$ cat src/rtl/fir_pkg.sv
// Shared types and sizing for the FIR sequencing controller and its packer.
package fir_pkg;

    localparam int NTAPS  = 11;              // coefficient taps
    localparam int DW     = 8;               // sample / coefficient width
    localparam int PAR    = 3;               // samples per parallel group
    localparam int AW     = 4;               // coefficient address width
    localparam int HW     = NTAPS * DW;      // flattened coefficient bus width
    localparam int GRP_W  = 16;              // group counter width
    localparam int OUT_W  = 5;               // outstanding-group counter width
    localparam int SLOT_W = $clog2(PAR);     // packer slot index width

    localparam logic [AW-1:0]    MAX_ADDR  = AW'(NTAPS - 1);
    localparam logic [NTAPS-1:0] MASK_FULL = '1;

    typedef enum logic [1:0] {
        IDLE,
        RUN,
        FLUSH,
        FIN
    } state_e;

endpackage

$ cat src/rtl/fir_packer.sv
// Collects serial samples into groups of three for the parallel FIR.
// A group is emitted when the third slot fills, or early on a last sample,
// in which case the unfilled slots are zero-padded.
module fir_packer
    import fir_pkg::*;
(
    input  logic          clk,
    input  logic          rst,
    input  logic          clr,
    input  logic          accept,
    input  logic [DW-1:0] s_data,
    input  logic          s_last,
    output logic [DW-1:0] din_0,
    output logic [DW-1:0] din_1,
    output logic [DW-1:0] din_2,
    output logic          vin,
    output logic          emit
);

    logic [SLOT_W-1:0] slot_q, slot_d;
    logic [DW-1:0]     s0_q, s0_d;
    logic [DW-1:0]     s1_q, s1_d;
    logic [DW-1:0]     din0_q, din0_d;
    logic [DW-1:0]     din1_q, din1_d;
    logic [DW-1:0]     din2_q, din2_d;
    logic              vin_q, vin_d;

    // Next-state for slot fill, group emission and zero padding.
    always_comb begin
        // NOTE: every variable gets a default before any branch, otherwise the
        // paths that do not assign it would infer a latch.
        slot_d = slot_q;
        s0_d   = s0_q;
        s1_d   = s1_q;
        din0_d = din0_q;
        din1_d = din1_q;
        din2_d = din2_q;
        emit   = 1'b0;

        if (clr) begin
            slot_d = '0;
            s0_d   = '0;
            s1_d   = '0;
        end else if (accept) begin
            unique case (slot_q)
                SLOT_W'(0): begin
                    if (s_last) begin
                        din0_d = s_data;
                        din1_d = '0;
                        din2_d = '0;
                        emit   = 1'b1;
                    end else begin
                        s0_d   = s_data;
                        slot_d = SLOT_W'(1);
                    end
                end
                SLOT_W'(1): begin
                    if (s_last) begin
                        din0_d = s0_q;
                        din1_d = s_data;
                        din2_d = '0;
                        emit   = 1'b1;
                        slot_d = '0;
                    end else begin
                        s1_d   = s_data;
                        slot_d = SLOT_W'(2);
                    end
                end
                default: begin
                    din0_d = s0_q;
                    din1_d = s1_q;
                    din2_d = s_data;
                    emit   = 1'b1;
                    slot_d = '0;
                end
            endcase
        end

        vin_d = emit;
    end

    // Packer registers; din holds its value between groups.
    always_ff @(posedge clk) begin
        // NOTE: sequential state uses non-blocking assignment so every flop
        // samples its pre-edge inputs regardless of statement order.
        if (rst) begin
            slot_q <= '0;
            s0_q   <= '0;
            s1_q   <= '0;
            din0_q <= '0;
            din1_q <= '0;
            din2_q <= '0;
            vin_q  <= 1'b0;
        end else begin
            slot_q <= slot_d;
            s0_q   <= s0_d;
            s1_q   <= s1_d;
            din0_q <= din0_d;
            din1_q <= din1_d;
            din2_q <= din2_d;
            vin_q  <= vin_d;
        end
    end

    assign din_0 = din0_q;
    assign din_1 = din1_q;
    assign din_2 = din2_q;
    assign vin   = vin_q;

endmodule

$ cat src/rtl/fir_seq_ctrl.sv
// Sequencing controller for a 3-parallel 11-tap FIR: coefficient bank with
// load tracking, run FSM, group counter and outstanding-result tracking.
module fir_seq_ctrl
    import fir_pkg::*;
(
    input  logic             clk,
    input  logic             rst,
    input  logic             cfg_we,
    input  logic [AW-1:0]    cfg_addr,
    input  logic [DW-1:0]    cfg_data,
    input  logic             start,
    input  logic             s_valid,
    input  logic [DW-1:0]    s_data,
    input  logic             s_last,
    output logic             s_ready,
    output logic [DW-1:0]    din_0,
    output logic [DW-1:0]    din_1,
    output logic [DW-1:0]    din_2,
    output logic             vin,
    output logic [HW-1:0]    h_bus,
    input  logic             fir_vout,
    output logic             busy,
    output logic             done,
    output logic             cfg_err,
    output logic [GRP_W-1:0] grp_cnt
);

    state_e             state_q, state_d;
    logic [HW-1:0]      h_q, h_d;
    logic [NTAPS-1:0]   mask_q, mask_d;
    logic               cfg_err_q, cfg_err_d;
    logic [GRP_W-1:0]   grp_q, grp_d;
    logic [OUT_W-1:0]   out_q, out_d;
    logic               pk_clr;
    logic               accept;
    logic               emit;
    logic               out_inc;
    logic               out_dec;

    assign accept = s_valid && s_ready;

    fir_packer u_packer (
        .clk    (clk),
        .rst    (rst),
        .clr    (pk_clr),
        .accept (accept),
        .s_data (s_data),
        .s_last (s_last),
        .din_0  (din_0),
        .din_1  (din_1),
        .din_2  (din_2),
        .vin    (vin),
        .emit   (emit)
    );

    // Coefficient writes, run FSM, group and outstanding counters.
    always_comb begin
        state_d   = state_q;
        h_d       = h_q;
        mask_d    = mask_q;
        cfg_err_d = 1'b0;
        grp_d     = grp_q;
        out_d     = out_q;
        pk_clr    = 1'b0;

        // Writes are only legal while idle and within the tap range.
        if (cfg_we) begin
            if (state_q == IDLE && cfg_addr <= MAX_ADDR) begin
                h_d[cfg_addr*DW +: DW] = cfg_data;
                mask_d[cfg_addr]       = 1'b1;
            end else begin
                cfg_err_d = 1'b1;
            end
        end

        if (emit && grp_q != '1) begin
            grp_d = grp_q + 1'b1;
        end

        // A result with nothing outstanding is spurious and dropped.
        out_inc = vin;
        out_dec = fir_vout && (out_q != '0);
        if (out_inc && !out_dec && out_q != '1) begin
            out_d = out_q + 1'b1;
        end else if (out_dec && !out_inc) begin
            out_d = out_q - 1'b1;
        end

        unique case (state_q)
            IDLE: begin
                if (start) begin
                    if (mask_q == MASK_FULL) begin
                        state_d = RUN;
                        grp_d   = '0;
                        out_d   = '0;
                        pk_clr  = 1'b1;
                    end else begin
                        cfg_err_d = 1'b1;
                    end
                end
            end
            RUN: begin
                if (accept && s_last) begin
                    state_d = FLUSH;
                end
            end
            FLUSH: begin
                if (out_q == '0 && !vin) begin
                    state_d = FIN;
                end
            end
            default: begin
                state_d = IDLE;
            end
        endcase
    end

    // Controller registers.
    always_ff @(posedge clk) begin
        // NOTE: the coefficient bank is reset explicitly because its load mask
        // and bus contents must read as zero after reset, unlike a plain RAM.
        if (rst) begin
            state_q   <= IDLE;
            h_q       <= '0;
            mask_q    <= '0;
            cfg_err_q <= 1'b0;
            grp_q     <= '0;
            out_q     <= '0;
        end else begin
            state_q   <= state_d;
            h_q       <= h_d;
            mask_q    <= mask_d;
            cfg_err_q <= cfg_err_d;
            grp_q     <= grp_d;
            out_q     <= out_d;
        end
    end

    assign s_ready = (state_q == RUN);
    assign busy    = (state_q == RUN) || (state_q == FLUSH);
    assign done    = (state_q == FIN);
    assign cfg_err = cfg_err_q;
    assign h_bus   = h_q;
    assign grp_cnt = grp_q;

endmodule

$ cat config.mk
export PLATFORM = ihp-sg13g2
export DESIGN_NAME = fir_seq_ctrl
export DESIGN_NICKNAME = d
export VERILOG_FILES = /design/src/rtl/fir_pkg.sv /design/src/rtl/fir_packer.sv /design/src/rtl/fir_seq_ctrl.sv
export SDC_FILE = /design/constraint.sdc
export NUM_CORES = 1
export LEC_CHECK = 0
export BUFFER_PORTS_ARGS = -buffer_cell sg13g2_buf_2
export CAP_MARGIN = 25
export CORE_MARGIN = 30
export CORE_UTILIZATION = 40
export DETAILED_ROUTE_END_ITERATION = 12
export GPL_TIMING_DRIVEN = 1
export MAX_ROUTING_LAYER = Metal4
export SYNTH_ARGS = -nofsm -noshare
export SYNTH_HDL_FRONTEND = slang
export SYNTH_HIERARCHICAL = 1
export SYNTH_SLANG_ARGS = --single-unit
$ cat constraint.sdc
create_clock -name clk -period 1.8 [get_ports clk]
set_input_delay 0.18 -clock clk [delete_from_list [all_inputs] [get_ports clk]]
set_output_delay 0.18 -clock clk [all_outputs]
set_load 0.01 [all_outputs]
## Word-level counts from Yosys, hierarchy flattened

Cells that the tools add are included.

- $lt $le $gt $ge: 3
- Equal/unequal tests: 15
- Mux-type cells: 38
- Shift-type cells: 2
- Bitwise logic cells: 3
- Add/subtract/negate cells: 4
- Reduce and logical (&&, ||, !) cells: 26

Operators by type and width:

| operator | count |
|---|---|
| $bwmux W88 | 1 |
| $shift A8 B34 Y88 const A | 1 |
| $shiftx A8 B34 Y88 | 1 |
| $mux W16 | 4 |
| $neg A7 Y34 | 1 |
| $mux W8 | 4 |
| $pmux W8 S2 | 2 |
| $mux W5 | 5 |
| $add A16 B1 Y16 const B | 1 |
| $ne A16 B16 Y1 const B | 1 |
| $mux W1 | 13 |
| $mux W2 | 6 |
| $eq A11 B11 Y1 const B | 1 |
| $or A11 B11 Y11 | 1 |
| $logic_and A1 B1 Y1 | 10 |
| $ne A2 B2 Y1 const B | 5 |
| $reduce_and A3 Y1 | 3 |
| $reduce_and A4 Y1 | 2 |
| $ne A2 B1 Y1 const B | 3 |
| $pmux W2 S3 | 1 |
| $add A5 B1 Y5 const B | 1 |
| $logic_not A5 Y1 | 1 |
| $lt A4 B5 Y1 const B | 1 |
| $ne A5 B5 Y1 const B | 1 |
| 14 further kinds | 21 |

- Bits in registers: 166
- Word-level logic and storage cells: 104
- Output and inout bits: 133
- Bits of input ports: 27

## Depth between registers and ports, before layout

Gate-level depths: netlist of the first run.

- Depth in word-level cells: 10
- Depth in mapped cells: 14
- Mapped depth without buffers: 10

## Modules after synthesis

Netlist of the first run, hierarchy kept.

Modules (own cells, without submodules):

| module | seq. area each (um^2) | area an instance (um^2) | instances | cells each |
|---|---|---|---|---|
| fir_seq_ctrl | 6025.6 | 11241.9 | 1 | 661 |
| fir_packer | 2106.5 | 4087.8 | 1 | 230 |

## Least setup slack after synthesis of the first run

OpenSTA, ideal clock, no wires.

- Kind: flip-flop to flip-flop
- Start point: register state_q[0]
- End point: register grp_q[10] (netlist: grp_cnt[10])
- Data arrival time: 1.656 ns
- Stages on the path, launching flop included: 12
- Buffers on the path: 2
- Period minus slack after synthesis: 1.780 ns
- Setup time: 0.124 ns
- Slack: 0.020 ns
- Data required time: 1.676 ns
- Path through: dfrbpq_1 nor2b_1 and2_1 nor2b_2 buf_8 nand2_2 inv_1 and4_1 buf_2 nand4_1 nor4_1 nor3_1

- Cells in the longest elaborated chain, start to end: 9
- Elaborated cells between the ends (all ways): 11
- Those cells by class: 1 x eq/ne; 7 x mux; 3 x reduce/logical

RTL lines:

| what | line | RTL |
|---|---|---|
| start, declared | fir_seq_ctrl.sv:28 | `state_e state_q, state_d;` |
| start signal, assigned | fir_seq_ctrl.sv:130 | `state_q <= state_d;` |
| $eq A2 B1 Y1 * | fir_seq_ctrl.sv:139 | `assign s_ready = (state_q == RUN);` |
| net s_ready | fir_seq_ctrl.sv:15 | `output logic s_ready,` |
| $logic_and A1 B1 Y1 * | fir_seq_ctrl.sv:40 | `assign accept = s_valid && s_ready;` |
| net accept | fir_seq_ctrl.sv:35 | `logic accept;` |
| $mux W1 * | fir_packer.sv:44 | `end else if (accept) begin` |
| $mux W1 * | fir_packer.sv:40 | `if (clr) begin` |
| net emit | fir_seq_ctrl.sv:36 | `logic emit;` |
| $logic_and A1 B1 Y1 * | fir_seq_ctrl.sv:76 | `if (emit && grp_q != '1) begin` |
| $mux W16 * | fir_seq_ctrl.sv:76 |  |
| $mux W16 | fir_seq_ctrl.sv:92 | `if (mask_q == MASK_FULL) begin` |
| $mux W16 | fir_seq_ctrl.sv:91 | `if (start) begin` |
| $mux W16 * | fir_seq_ctrl.sv:89 | `unique case (state_q)` |
| end signal, assigned | fir_seq_ctrl.sv:134 | `grp_q <= grp_d;` |
| end, declared | fir_seq_ctrl.sv:32 | `logic [GRP_W-1:0] grp_q, grp_d;` |

The timed path passes the listed nets; every way through them passes the cells marked *.
A chain may end at the register's enable or synchronous reset.

## Worst setup path in the final report of the first run

- Start point: register state_q[0]
- End point: register grp_q[10] (netlist: grp_cnt[10])

- Cells in the longest elaborated chain, start to end: 9
- Elaborated cells between the ends (all ways): 11
- Those cells by class: 1 x eq/ne; 7 x mux; 3 x reduce/logical

RTL lines:

| what | line |
|---|---|
| $eq A2 B1 Y1 * | fir_seq_ctrl.sv:139 |
| $logic_and A1 B1 Y1 * | fir_seq_ctrl.sv:40 |
| net accept | fir_seq_ctrl.sv:35 |
| $mux W1 * | fir_packer.sv:44 |
| $mux W1 * | fir_packer.sv:40 |
| net emit | fir_seq_ctrl.sv:36 |
| $logic_and A1 B1 Y1 * | fir_seq_ctrl.sv:76 |
| $mux W16 * | fir_seq_ctrl.sv:76 |
| $mux W16 | fir_seq_ctrl.sv:92 |
| $mux W16 | fir_seq_ctrl.sv:91 |
| $mux W16 * | fir_seq_ctrl.sv:89 |

Marked as above.

==> PnR_summary.wiki, run 1 <==
{| class="wikitable"
! Metric !! Value
|-
| Layout Area Growth over Synthesis || 23.6%
|-
| Maximum ir drop on the vdd rail || 8.62 mV
|-
| Worst Max-Slew Pin Slew || 359 ps
|-
| Number of nets in the finished design || ~1300
|-
| Largest family of logic cells by synthesized area || simple AND/OR/NAND/NOR gates
|-
| Largest net degree at the start of global routing || 17
|-
| Delay contributed by the slowest stage of the critical path || approximately 240 ps
|-
| Rel. slew slack || 85.7%
|-
| Port-buffer cells || 159
|-
| Xor and xnor area share after synthesis || 0%
|-
| Worst hold slack across all endpoints || around 25 ps
|-
| Metal4 routed wirelength || 428 um
|-
| Startpoint types || register
|-
| Total wirelength of the detailed-routed design || roughly 35000 um
|-
| Req. time, crit path || slightly above 2000 ps
|-
| Initial core utilization || about two fifths
|-
| Floorplan core area || about 0.038 mm2
|-
| Antenna cell count || 0
|-
| Pre-CTS setup slack || 42.2 ps
|-
| Simple-gate share of the synthesized area || 23.0%
|-
| Vias per inst || 5.60
|-
| Hold violation total from the final report || 0
|-
| Initial antenna violation count || 0
|-
| Number of maximum-capacitance constraint violations || 0
|-
| Detailed-routing wirelength on Metal2 || 17800 um
|-
| Distinct cell type count of the synthesized netlist || 36
|-
| Flip-flop and latch count after synthesis || 166
|-
| Inserted Clock Buffers || 49
|-
| Average wire per standard cell || 27.6 um
|-
| Critical Path Fanout Max || 6
|-
| Critical-path cell with the highest stage delay || sg13g2_and4_2
|-
| Stages on the worst setup path || 9
|-
| Number of stages on the worst hold path || 3
|-
| Die width || 256 um
|-
| Worst reg2reg path depth || 9
|-
| Combined global-route utilization of all metal layers || about a tenth
|-
| Tap cell count || 0
|-
| Arrival @ worst endpoint || approximately 1900 ps
|-
| Worst path cell trace || nor2b_1 -> and2_2 -> nor2b_2 -> nand2_2 -> inv_2 -> and4_2 -> nand4_1 -> nor4_1 -> nor3_1
|-
| Worst setup path category || reg -> reg
|-
| Synthesized instance count || 891
|-
| Sequential-to-total area share from yosys stat || 53.0%
|-
| Total number of placement rows || around 50
|-
| Status || finished, violations left
|-
| HPWL after detailed placement || ~27000 um
|-
| Maximum buffer depth of the clock tree || 3
|-
| First-pass iteration count of the detailed router || 4
|-
| Total negative setup slack || 0 ps
|-
| Max-fanout violation count || 1
|-
| Ports placed on the boundary || 160
|-
| Filler cells || 2205
|-
| Utilization after layout || 50.3%
|-
| Post-route insts no fill || 1271
|-
| Hold/Removal Path Class || in -> reg
|-
| Portion of netlist area occupied by mux cells || 0.710%
|-
| Post-synthesis average cell area || around 17 um2
|-
| Root Buffer || sg13g2_buf_8
|-
| Clock period minus worst slack || around 1600 ps
|-
| Crit-path leading delay family || simple AND/OR/NAND/NOR gates
|-
| Number of vias after detailed routing || 7115
|-
| Buffer and inverter count on the worst path || 1
|-
| Failing checks || max-fanout violations
|-
| Final routed DRC violation total || 0
|-
| Crit. End Element || register
|-
| Clock latency at the later pin of the worst-skew pair || 380 ps
|-
| CTS tree || built
|-
| Area of the multi-input gates || 0.00565 mm2
|-
| Syn. warnings || 4
|-
| Global-route wire length before repair || 52700 um
|-
| Final-report max-slew violation count || 0
|-
| Cells taking the most area after synthesis || sg13g2_dfrbpq_1, sg13g2_nand2_1, sg13g2_a21oi_1
|-
| Worst clock skew || 20.2 ps
|-
| Iter 0 DRT Violations || 341
|-
| Total congestion overflow || 0
|-
| Post-route fraction of the period consumed by the critical path || 90.1%
|-
| Global placement routability congestion || just under 0.7
|-
| Final ANT Viol Nets || 0
|-
| FF+latch area || 0.00813 mm2
|-
| Setup Viol. Count Final || 0
|-
| Top cell type by total area after synthesis || sg13g2_dfrbpq_1
|-
| Die extent in y || 256 um
|-
| Crit path setup slack, layout || 179 ps
|-
| Clock transition at the register clock pins on the worst setup and hold paths after CTS || 30 ps
|-
| Die footprint || 0.0654 mm2
|-
| Max Freq || 617 MHz
|-
| Fraction of final layout cells sized beyond drive strength 1 || 19.4%
|-
| Area of the mapped netlist || 0.0153 mm2
|-
| Via count of the first global-routing pass || approximately 7500
|-
| Sink count of the clock tree || 166
|-
| H-tree Lvls || 5
|-
| Metal3 wire length || roughly 17000 um
|-
| Share of Yosys cell area claimed by the top area cell type || a little over half
|-
| RSZ-0062 raised after global routing || no
|-
| Pwr dens || 490 mW/mm2
|-
| Fraction of the mapped netlist area in compound gates || between 10% and 20%
|-
| Leakage || ~1300 nW
|-
| Placed cells || 1203
|}
stage by stage:
| stage | area, um2 | power (mW) |
|---|---|---|
| 2_1_floorplan | 16500 | 5.33 |
| 3_3_place_gp | 17200 | 5.41 |
| 3_5_place_dp | 17200 | 5.41 |
| 4_1_cts | 18800 | 9.32 |
| 5_1_grt | 18900 | 9.55 |
| 6_report | 18900 | 9.28 |
final timing paths:
check / endpoint / start / slack, ps
worst max-delay path: grp_cnt[10]$_SDFF_PP0_ / state_q[0]$_SDFFE_PP0P_ / 180
worst min-delay path: h_bus[38]$_SDFFE_PP0P_ / cfg_data[6] / 30
worst max register to register: grp_cnt[10]$_SDFF_PP0_ / state_q[0]$_SDFFE_PP0P_ / 180
worst min register to register: u_packer/din_1[5]$_SDFFE_PP0P_ / u_packer/din_1[5]$_SDFFE_PP0P_ / 280
what timing repair did:
action | in CTS | in global routing
hold endpoints to repair | 3 | 22
endpoints found under the setup margin | 0 | 11
hold buffers | 2 | 8
resized for setup | 0 | 3
setup buffers | 0 | 3
cells in the mapped netlist:
cell type	number
sg13g2_a21o_1	3
sg13g2_a21oi_1	127
sg13g2_a21oi_2	17
sg13g2_a221oi_1	20
sg13g2_a22oi_1	4
sg13g2_and2_1	9
sg13g2_and4_1	24
sg13g2_buf_1	23
sg13g2_buf_16	1
sg13g2_buf_2	29
sg13g2_buf_4	9
sg13g2_buf_8	32
sg13g2_dfrbpq_1	166
sg13g2_inv_1	31
sg13g2_inv_2	1
sg13g2_mux2_1	6
sg13g2_nand2_1	171
sg13g2_nand2_2	1
sg13g2_nand2b_1	7
sg13g2_nand2b_2	4
sg13g2_nand3_1	61
sg13g2_nand3b_1	10
sg13g2_nand4_1	23
sg13g2_nor2_1	22
sg13g2_nor2_2	5
sg13g2_nor2b_1	9
sg13g2_nor2b_2	3
sg13g2_nor3_1	28
sg13g2_nor3_2	1
sg13g2_nor4_1	7
sg13g2_nor4_2	2
sg13g2_o21ai_1	26
sg13g2_or2_1	5
sg13g2_or3_1	1
sg13g2_or4_1	1
sg13g2_tiehi	2
area by class of cell:
| cell class | instances | area share, % |
|---|---|---|
| timing repair buffer | 255 | 11.8 |
| clock inverter | 6 | 0.172 |
| clock buffer | 49 | 7.94 |
| inverter | 32 | 0.939 |
| multi-input combinational | 597 | 29.8 |
| tie | 166 | 6.36 |
| sequential | 166 | 42.9 |
state kept, by name, indices dropped and copies added, names as in the netlist, 2 cells and up:
| name | cells |
|---|---|
| mask_q | 11 |
| u_packer/s0_q | 8 |
| state_q | 2 |
| u_packer/din_1 | 8 |
| u_packer/din_2 | 8 |
| u_packer/slot_q | 2 |
| out_q | 5 |
| u_packer/s1_q | 8 |
| h_bus | 88 |
| grp_cnt | 16 |
| u_packer/din_0 | 8 |
report_power, final:
part / switching [mW] / internal [mW] / total (mW)
combinational: 0.221 / 0.106 / 0.328
clock: 1.24 / 2.65 / 3.89
sequential: 0.0152 / 5.04 / 5.06
total: 1.48 / 7.79 / 9.28
routing by layer:
| layer | global-route usage [%] | vias to the layer above | part of all wire, % |
|---|---|---|---|
| Metal4 | 0 | 0 | 1.2 |
| Metal2 | 16.2 | 3238 | 51 |
| Metal3 | 12.2 | 83 | 48 |
| Metal5 | - | - | 0 |
| Metal1 | - | 3794 | - |
cells in the final DEF (no fill, tap or decap), types with 6 or more instances in the layout:
cell,n
sg13g2_a21oi_1,127
sg13g2_dlygate4sd3_1,10
sg13g2_a221oi_1,20
sg13g2_dfrbpq_1,166
sg13g2_buf_2,159
sg13g2_a21oi_2,17
sg13g2_buf_16,16
sg13g2_nand2b_1,7
sg13g2_nand2_1,171
sg13g2_tiehi,166
sg13g2_and4_1,23
sg13g2_nand3_1,61
sg13g2_nor2_1,22
sg13g2_mux2_1,6
sg13g2_buf_8,33
sg13g2_inv_1,36
sg13g2_o21ai_1,26
sg13g2_nand3b_1,10
sg13g2_nor3_1,28
sg13g2_nor2b_1,9
sg13g2_nor4_1,7
sg13g2_buf_1,84
sg13g2_nand4_1,23
sg13g2_and2_1,8
worst min-delay path: stages:
cell and delay [ps]:
sg13g2_buf_2 90, sg13g2_nand2_1 40, sg13g2_a21oi_1 50
cell families (layout without fill, tap and decap cells):
family | after synthesis | count (layout)
multiplexers | 6 | 6
AND/OR/NAND/NOR | 394 | 394
other | 2 | 166
flip-flops | 166 | 166
buffers and inverters | 126 | 342
AO/OA/AOI/OAI | 197 | 197
Note: power is estimated with default switching activity, not from simulation.
==> run 2, diff against run 1 <==
--- a/config.mk
+++ b/config.mk
@@ -8,7 +8,7 @@
 export BUFFER_PORTS_ARGS = -buffer_cell sg13g2_buf_2
 export CAP_MARGIN = 25
 export CORE_MARGIN = 30
-export CORE_UTILIZATION = 40
+export CORE_UTILIZATION = 30
 export DETAILED_ROUTE_END_ITERATION = 12
 export GPL_TIMING_DRIVEN = 1
 export MAX_ROUTING_LAYER = Metal4
==> run 2 against run 1 <==
Compared with the run above:
- the run still ends with max-fanout violations unresolved
- maximum frequency up 0.23%
- flip-flop and latch count unchanged
- via count up 0.65%
- global-route usage down 1.3 points
- clock skew down 7.4 ps
- clock power up 2%
- setup slack better by 3.7 ps
- die area up 25%
- sequential power about the same
- core utilization down 13 points
- largest power group unchanged
==> PnR_summary.wiki, run 2 (synthesized netlist as in run 1, its figures left out) <==
{| class="wikitable"
! Metric !! Value
|-
| Status || finished, violations left
|-
| Failing checks || max-fanout violations
|-
| Sink count of the clock tree || 166
|-
| Maximum ir drop on the vdd rail || 11.2 mV
|-
| Die extent in y || 286 um
|-
| Number of stages on the worst hold path || 3
|-
| Final ANT Viol Nets || 0
|-
| Utilization after layout || 37.5%
|-
| Total congestion overflow || 0
|-
| Share of power burned in the clock network || 42.3%
|-
| Die width || 286 um
|-
| Die footprint || 0.0818 mm2
|-
| Number of nets in the finished design || between 1000 and 1500
|-
| Max Freq || 618 MHz
|-
| RSZ-0062 raised after global routing || no
|-
| Hold violation total from the final report || 0
|-
| H-tree Lvls || 5
|-
| Commonest cells after routing, fill and taps aside || sg13g2_nand2_1, sg13g2_dfrbpq_1, sg13g2_tiehi
|-
| Global placement routability congestion || 0.674
|-
| Post-route insts no fill || 1270
|-
| Fraction of final layout cells sized beyond drive strength 1 || about a fifth
|-
| Number of vias after detailed routing || 7161
|-
| Iter 0 DRT Violations || between 400 and 500
|-
| CTS tree || built
|-
| Worst setup path category || reg -> reg
|-
| Crit-path leading delay family || simple AND/OR/NAND/NOR gates
|-
| Setup Viol. Count Final || 0
|-
| First-pass iteration count of the detailed router || 4
|-
| Initial antenna violation count || 0
|-
| Initial core utilization || 30.5%
|-
| Via count of the first global-routing pass || 7586
|-
| Worst Max-Slew Pin Slew || 367 ps
|-
| Pwr dens || 495 mW/mm2
|-
| Global-route wire length before repair || 56200 um
|-
| Vias per inst || between 5 and 6
|-
| Total negative setup slack || 0 ps
|-
| Inserted Clock Buffers || a little under 50
|-
| Clock latency at the later pin of the worst-skew pair || ~380 ps
|-
| Startpoint types || register
|-
| Worst reg2reg path depth || 10
|-
| Tap cell count || 0
|-
| Seq pwr share || 54.1%
|-
| HPWL after detailed placement || 28900 um
|-
| Max-fanout violation count || 1
|-
| Floorplan core area || 0.0503 mm2
|-
| Largest net degree at the start of global routing || 17
|-
| Root Buffer || sg13g2_buf_8
|-
| Rel. slew slack || a little under nine tenths
|-
| Filler cells || 3252
|-
| Ports placed on the boundary || 160
|-
| Net switching power || ~1.6 mW
|-
| Internal power consumption || 7.79 mW
|-
| Total wirelength of the detailed-routed design || 37500 um
|-
| Buffer and inverter count on the worst path || 2
|-
| Stages on the worst setup path || 10
|-
| Leakage || ~2000 nW
|-
| Worst path cell trace || nor2b_1 -> and2_1 -> nor2b_2 -> nand2_2 -> inv_2 -> nand4_1 -> buf_4 -> nor4_1 -> mux2_1 -> nor2b_1
|-
| Switching power as a share of total power || 16.6%
|-
| Most frequent standard cell in the layout excluding fill and tap cells || sg13g2_nand2_1
|-
| Port-buffer cells || 159
|-
| Final-report max-slew violation count || 0
|-
| Arrival @ worst endpoint || around 1900 ps
|-
| Clock period minus worst slack || 1620 ps
|-
| Post-route fraction of the period consumed by the critical path || 89.9%
|-
| Critical Path Fanout Max || 6
|-
| Average wire per standard cell || 29.5 um
|-
| Combined global-route utilization of all metal layers || under 10%
|-
| Delay contributed by the slowest stage of the critical path || 220 ps
|-
| Crit. End Element || register
|-
| Proportion of power drawn by combinational gates || 3.5%
|-
| Worst clock skew || 12.8 ps
|-
| Layout Area Growth over Synthesis || 23.2%
|-
| Largest register FFs || 88
|-
| Cell with the most instances on the worst path || sg13g2_nor2b_1
|-
| Antenna cell count || 0
|-
| Clock transition at the register clock pins on the worst setup and hold paths after CTS || 30 ps
|-
| Hold/Removal Path Class || in -> reg
|-
| Maximum buffer depth of the clock tree || 3
|-
| Placed cells || 1207
|-
| Number of maximum-capacitance constraint violations || 0
|-
| Req. time, crit path || 2060 ps
|-
| Total number of placement rows || 59
|-
| Critical-path cell with the highest stage delay || sg13g2_dfrbpq_1
|-
| Final routed DRC violation total || 0
|}
[run 2: changes by cell type in the layout (fill, tap and decap cells not counted), sizes merged]
| cell | change |
|---|---|
| buf | +4 |
| dlygate4sd3 | -5 |
[run 2: metrics by stage]
step,total power [mW],setup WS (ps),area [um2],hold slack [ps]
3_5_place_dp,5.42,41.5,17200,280
3_3_place_gp,5.42,51.2,17200,281
2_1_floorplan,5.33,20.3,16500,270
6_report,9.34,183,18900,28.7
5_1_grt,9.64,10.9,18900,12.3
4_1_cts,9.43,13.0,18800,0.321
[run 2: layout make-up]
cell class,count,area (um2),share of cell area (%)
sequential,166,8130,43.1
multi-input combinational,597,5650,29.9
timing repair buffer,254,2180,11.6
clock buffer,49,1500,7.97
tie,166,1200,6.38
inverter,32,178,0.942
clock inverter,6,32.7,0.173
[run 2: power by group through the flow]
stage | clock network [mW] | registers [mW] | logic (mW)
after global placement | 0 | 5.10 | 0.316
after global routing | 4.21 | 5.05 | 0.373
after detailed placement | 0 | 5.10 | 0.321
after floorplan | 0 | 5.10 | 0.236
final | 3.96 | 5.06 | 0.331
after CTS | 4.05 | 5.05 | 0.326
[run 2: layer usage]
metal   track usage [%]  share of wire, %  wire length, um
Metal2             14.5                52            19600
Metal3             10.2                47            17500
Metal4                0               1.0              378
Metal5                -                 0                0
[run 2: final timing paths]
path                                                     start                             end  slack [ps]
worst min-delay path                                     start         state_q[0]$_SDFFE_PP0P_          30
worst max-delay path                   state_q[0]$_SDFFE_PP0P_          grp_cnt[11]$_SDFF_PP0_         180
worst min register to register  u_packer/din_1[4]$_SDFFE_PP0P_  u_packer/din_1[4]$_SDFFE_PP0P_         280
worst max register to register         state_q[0]$_SDFFE_PP0P_          grp_cnt[11]$_SDFF_PP0_         180
[run 2: what timing repair did]
action | CTS | global route
hold buffers | 2 | 3
hold endpoints to repair | 2 | 5
resized for setup | 0 | 2
setup buffers | 0 | 3
setup endpoints to repair | 0 | 12
[run 2: worst min-delay path, stage by stage]
cell and delay (ps):
sg13g2_buf_2 60, sg13g2_nand3b_1 40, sg13g2_a221oi_1 80
==> run 3, diff against run 2 <==
--- a/config.mk
+++ b/config.mk
@@ -12,6 +12,7 @@
 export DETAILED_ROUTE_END_ITERATION = 12
 export GPL_TIMING_DRIVEN = 1
 export MAX_ROUTING_LAYER = Metal4
+export PLACE_DENSITY = 0.54
 export SYNTH_ARGS = -nofsm -noshare
 export SYNTH_HDL_FRONTEND = slang
 export SYNTH_HIERARCHICAL = 1
==> run 3 against run 2 <==
Compared with the run above:
- cell count is 0.31% lower
- highest routed layer unchanged
- critical endpoint is now grp_cnt[9]$_SDFF_PP0_
- register-to-register slack lost 80 ps
- design area is 0.20% lower
- combinational power shrank 2%
- the flow still finishes with violations (max-fanout violations)
- clock power about the same
- via count hardly changed
- core utilization down 0.076 points
==> PnR_summary.wiki, run 3 (synthesized netlist as in run 1, its figures left out) <==
{| class="wikitable"
! Metric !! Value
|-
| Status || finished, violations left
|-
| Failing checks || max-fanout violations
|-
| Cell with the most instances on the worst path || sg13g2_nor3_1
|-
| Ports placed on the boundary || 160
|-
| Number of vias after detailed routing || 7158
|-
| Root Buffer || sg13g2_buf_8
|-
| Crit-path leading delay family || simple AND/OR/NAND/NOR gates
|-
| Max-fanout violation count || 1
|-
| RSZ-0062 raised after global routing || no
|-
| Share of power burned in the clock network || a little over two fifths
|-
| Commonest cells after routing, fill and taps aside || sg13g2_nand2_1, sg13g2_dfrbpq_1, sg13g2_tiehi
|-
| Total wirelength of the detailed-routed design || 37300 um
|-
| Clock period minus worst slack || 1700 ps
|-
| Critical-path cell with the highest stage delay || sg13g2_and4_2
|-
| Fraction of final layout cells sized beyond drive strength 1 || 19.4%
|-
| Delay contributed by the slowest stage of the critical path || 230 ps
|-
| Initial antenna violation count || 0
|-
| Global-route wire length before repair || 55200 um
|-
| Die extent in y || 286 um
|-
| GR Metal4 Demand/Resource || 0.0262%
|-
| Rel. slew slack || between 80% and 90%
|-
| Detailed-routing wirelength on Metal2 || 18700 um
|-
| Internal power consumption || 7.78 mW
|-
| Hold/Removal Path Class || in -> reg
|-
| Average wire per standard cell || 29.5 um
|-
| Metal2 track demand over resource || 13.5%
|-
| Crit. End Element || register
|-
| Iter 0 DRT Violations || 322
|-
| Setup Viol. Count Final || 0
|-
| Maximum buffer depth of the clock tree || 3
|-
| Buffer and inverter count on the worst path || 2
|-
| Max Freq || 589 MHz
|-
| Seq pwr share || 54.2%
|-
| Critical Path Fanout Max || 6
|-
| Largest net degree at the start of global routing || 17
|-
| Number of nets in the finished design || 1289
|-
| Post-place instance area || 0.0172 mm2
|-
| Metal3 wire length || 18400 um
|-
| Vias per inst || roughly 5.7
|-
| Arrival @ worst endpoint || 1950 ps
|-
| Filler cells || 3267
|-
| Worst setup path category || reg -> reg
|-
| Number of maximum-capacitance constraint violations || 0
|-
| Clock latency at the later pin of the worst-skew pair || between 300 and 400 ps
|-
| Antenna cell count || 0
|-
| CTS tree || built
|-
| Sink count of the clock tree || 166
|-
| Largest register FFs || 88
|-
| Worst clock skew || 6.52 ps
|-
| Total negative setup slack || 0 ps
|-
| H-tree Lvls || 5
|-
| Pwr dens || 495 mW/mm2
|-
| Post-route fraction of the period consumed by the critical path || 94.4%
|-
| Design Area, Final || 0.0188 mm2
|-
| Proportion of power drawn by combinational gates || under 10%
|-
| Metal4 routed wirelength || 301 um
|-
| Final routed DRC violation total || 0
|-
| Inserted Clock Buffers || 49
|-
| Combined global-route utilization of all metal layers || roughly 8.3%
|-
| Worst path cell trace || nor2b_1 -> and2_1 -> nor2b_2 -> nand2_2 -> inv_1 -> buf_1 -> and4_2 -> nand4_1 -> nor3_1 -> nor3_1
|-
| HPWL after detailed placement || 28600 um
|-
| Metal3 Track Usage GR || between 10% and 20%
|-
| Hold violation total from the final report || 0
|-
| Die width || 286 um
|-
| Final-report max-slew violation count || 0
|-
| Total number of placement rows || 59
|-
| Clock transition at the register clock pins on the worst setup and hold paths after CTS || 30 ps
|-
| Port-buffer cells || ~160
|-
| First-pass iteration count of the detailed router || 4
|-
| GRT Max-Usage Layer || Metal2
|-
| Most frequent standard cell in the layout excluding fill and tap cells || sg13g2_nand2_1
|-
| Maximum ir drop on the vdd rail || 8.94 mV
|-
| Via count of the first global-routing pass || 7729
|-
| Layout Area Growth over Synthesis || 22.9%
|-
| Startpoint types || register
|-
| Net switching power || 1.55 mW
|-
| Worst Max-Slew Pin Slew || 354 ps
|-
| Floorplan core area || 0.0503 mm2
|-
| Final ANT Viol Nets || 0
|-
| Tap cell count || 0
|-
| Die footprint || slightly above 0.08 mm2
|-
| Global placement routability congestion || ~0.67
|-
| Leakage || 2040 nW
|-
| Switching power as a share of total power || 16.6%
|-
| Initial core utilization || 30.5%
|-
| Total congestion overflow || 0
|-
| Req. time, crit path || 2050 ps
|}
## run 3: path summary, 6_finish.rpt
kind	depth (start not counted)	slack, ps	end	startpoint
setup / recovery	10	100	grp_cnt[9]$_SDFF_PP0_	state_q[0]$_SDFFE_PP0P_
setup reg to reg	10	100	grp_cnt[9]$_SDFF_PP0_	state_q[0]$_SDFFE_PP0P_
hold / removal	3	30	state_q[0]$_SDFFE_PP0P_	start
hold reg to reg	2	280	u_packer/din_1[3]$_SDFFE_PP0P_	u_packer/din_1[3]$_SDFFE_PP0P_
## run 3: area by class of cell
cell class,instances,area [um2],area share [%]
clock buffer,49,1500,7.98
clock inverter,6,32.7,0.173
inverter,32,176,0.934
multi-input combinational,597,5660,30.0
sequential,166,8130,43.2
tie,166,1200,6.39
timing repair buffer,250,2140,11.3
## run 3: tightest hold or removal path: stages
cell and delay, ps:
sg13g2_buf_2 70, sg13g2_nand3b_1 40, sg13g2_a221oi_1 80
## run 3: power groups by stage
stage	Combinational [mW]	Sequential [mW]	Clock, mW
2_1_floorplan	0.236	5.10	0
3_3_place_gp	0.315	5.10	0
3_5_place_dp	0.317	5.10	0
4_1_cts	0.322	5.05	4.03
5_1_grt	0.366	5.05	4.19
6_report	0.323	5.06	3.95
## run 3: metrics by stage
step                hold slack, ps  utilization, %  total power [mW]  std cells  setup slack, ps
CTS                           10.3            37.4              9.41       1262             47.0
floorplan                      270               -              5.33       1055             20.3
global route                  14.6            37.5              9.61       1266             6.78
global placement               279            34.2              5.42       1204             49.0
finish                        33.1            37.5              9.33       1266              101
detailed placement             278            34.2              5.42       1204             52.1
## run 3: metal layers
metal	vias to the layer above	share of wire [%]
Metal5	-	0
Metal2	3301	50
Metal1	3778	-
Metal4	0	0.81
Metal3	79	49
## run 3: repair_timing
item / CTS / global route
hold buffers: 3 / 0
endpoints found under the setup margin: 0 / 12
setup buffers: 0 / 4
resized for setup: 0 / 2
endpoints found under the hold margin: 3 / 0
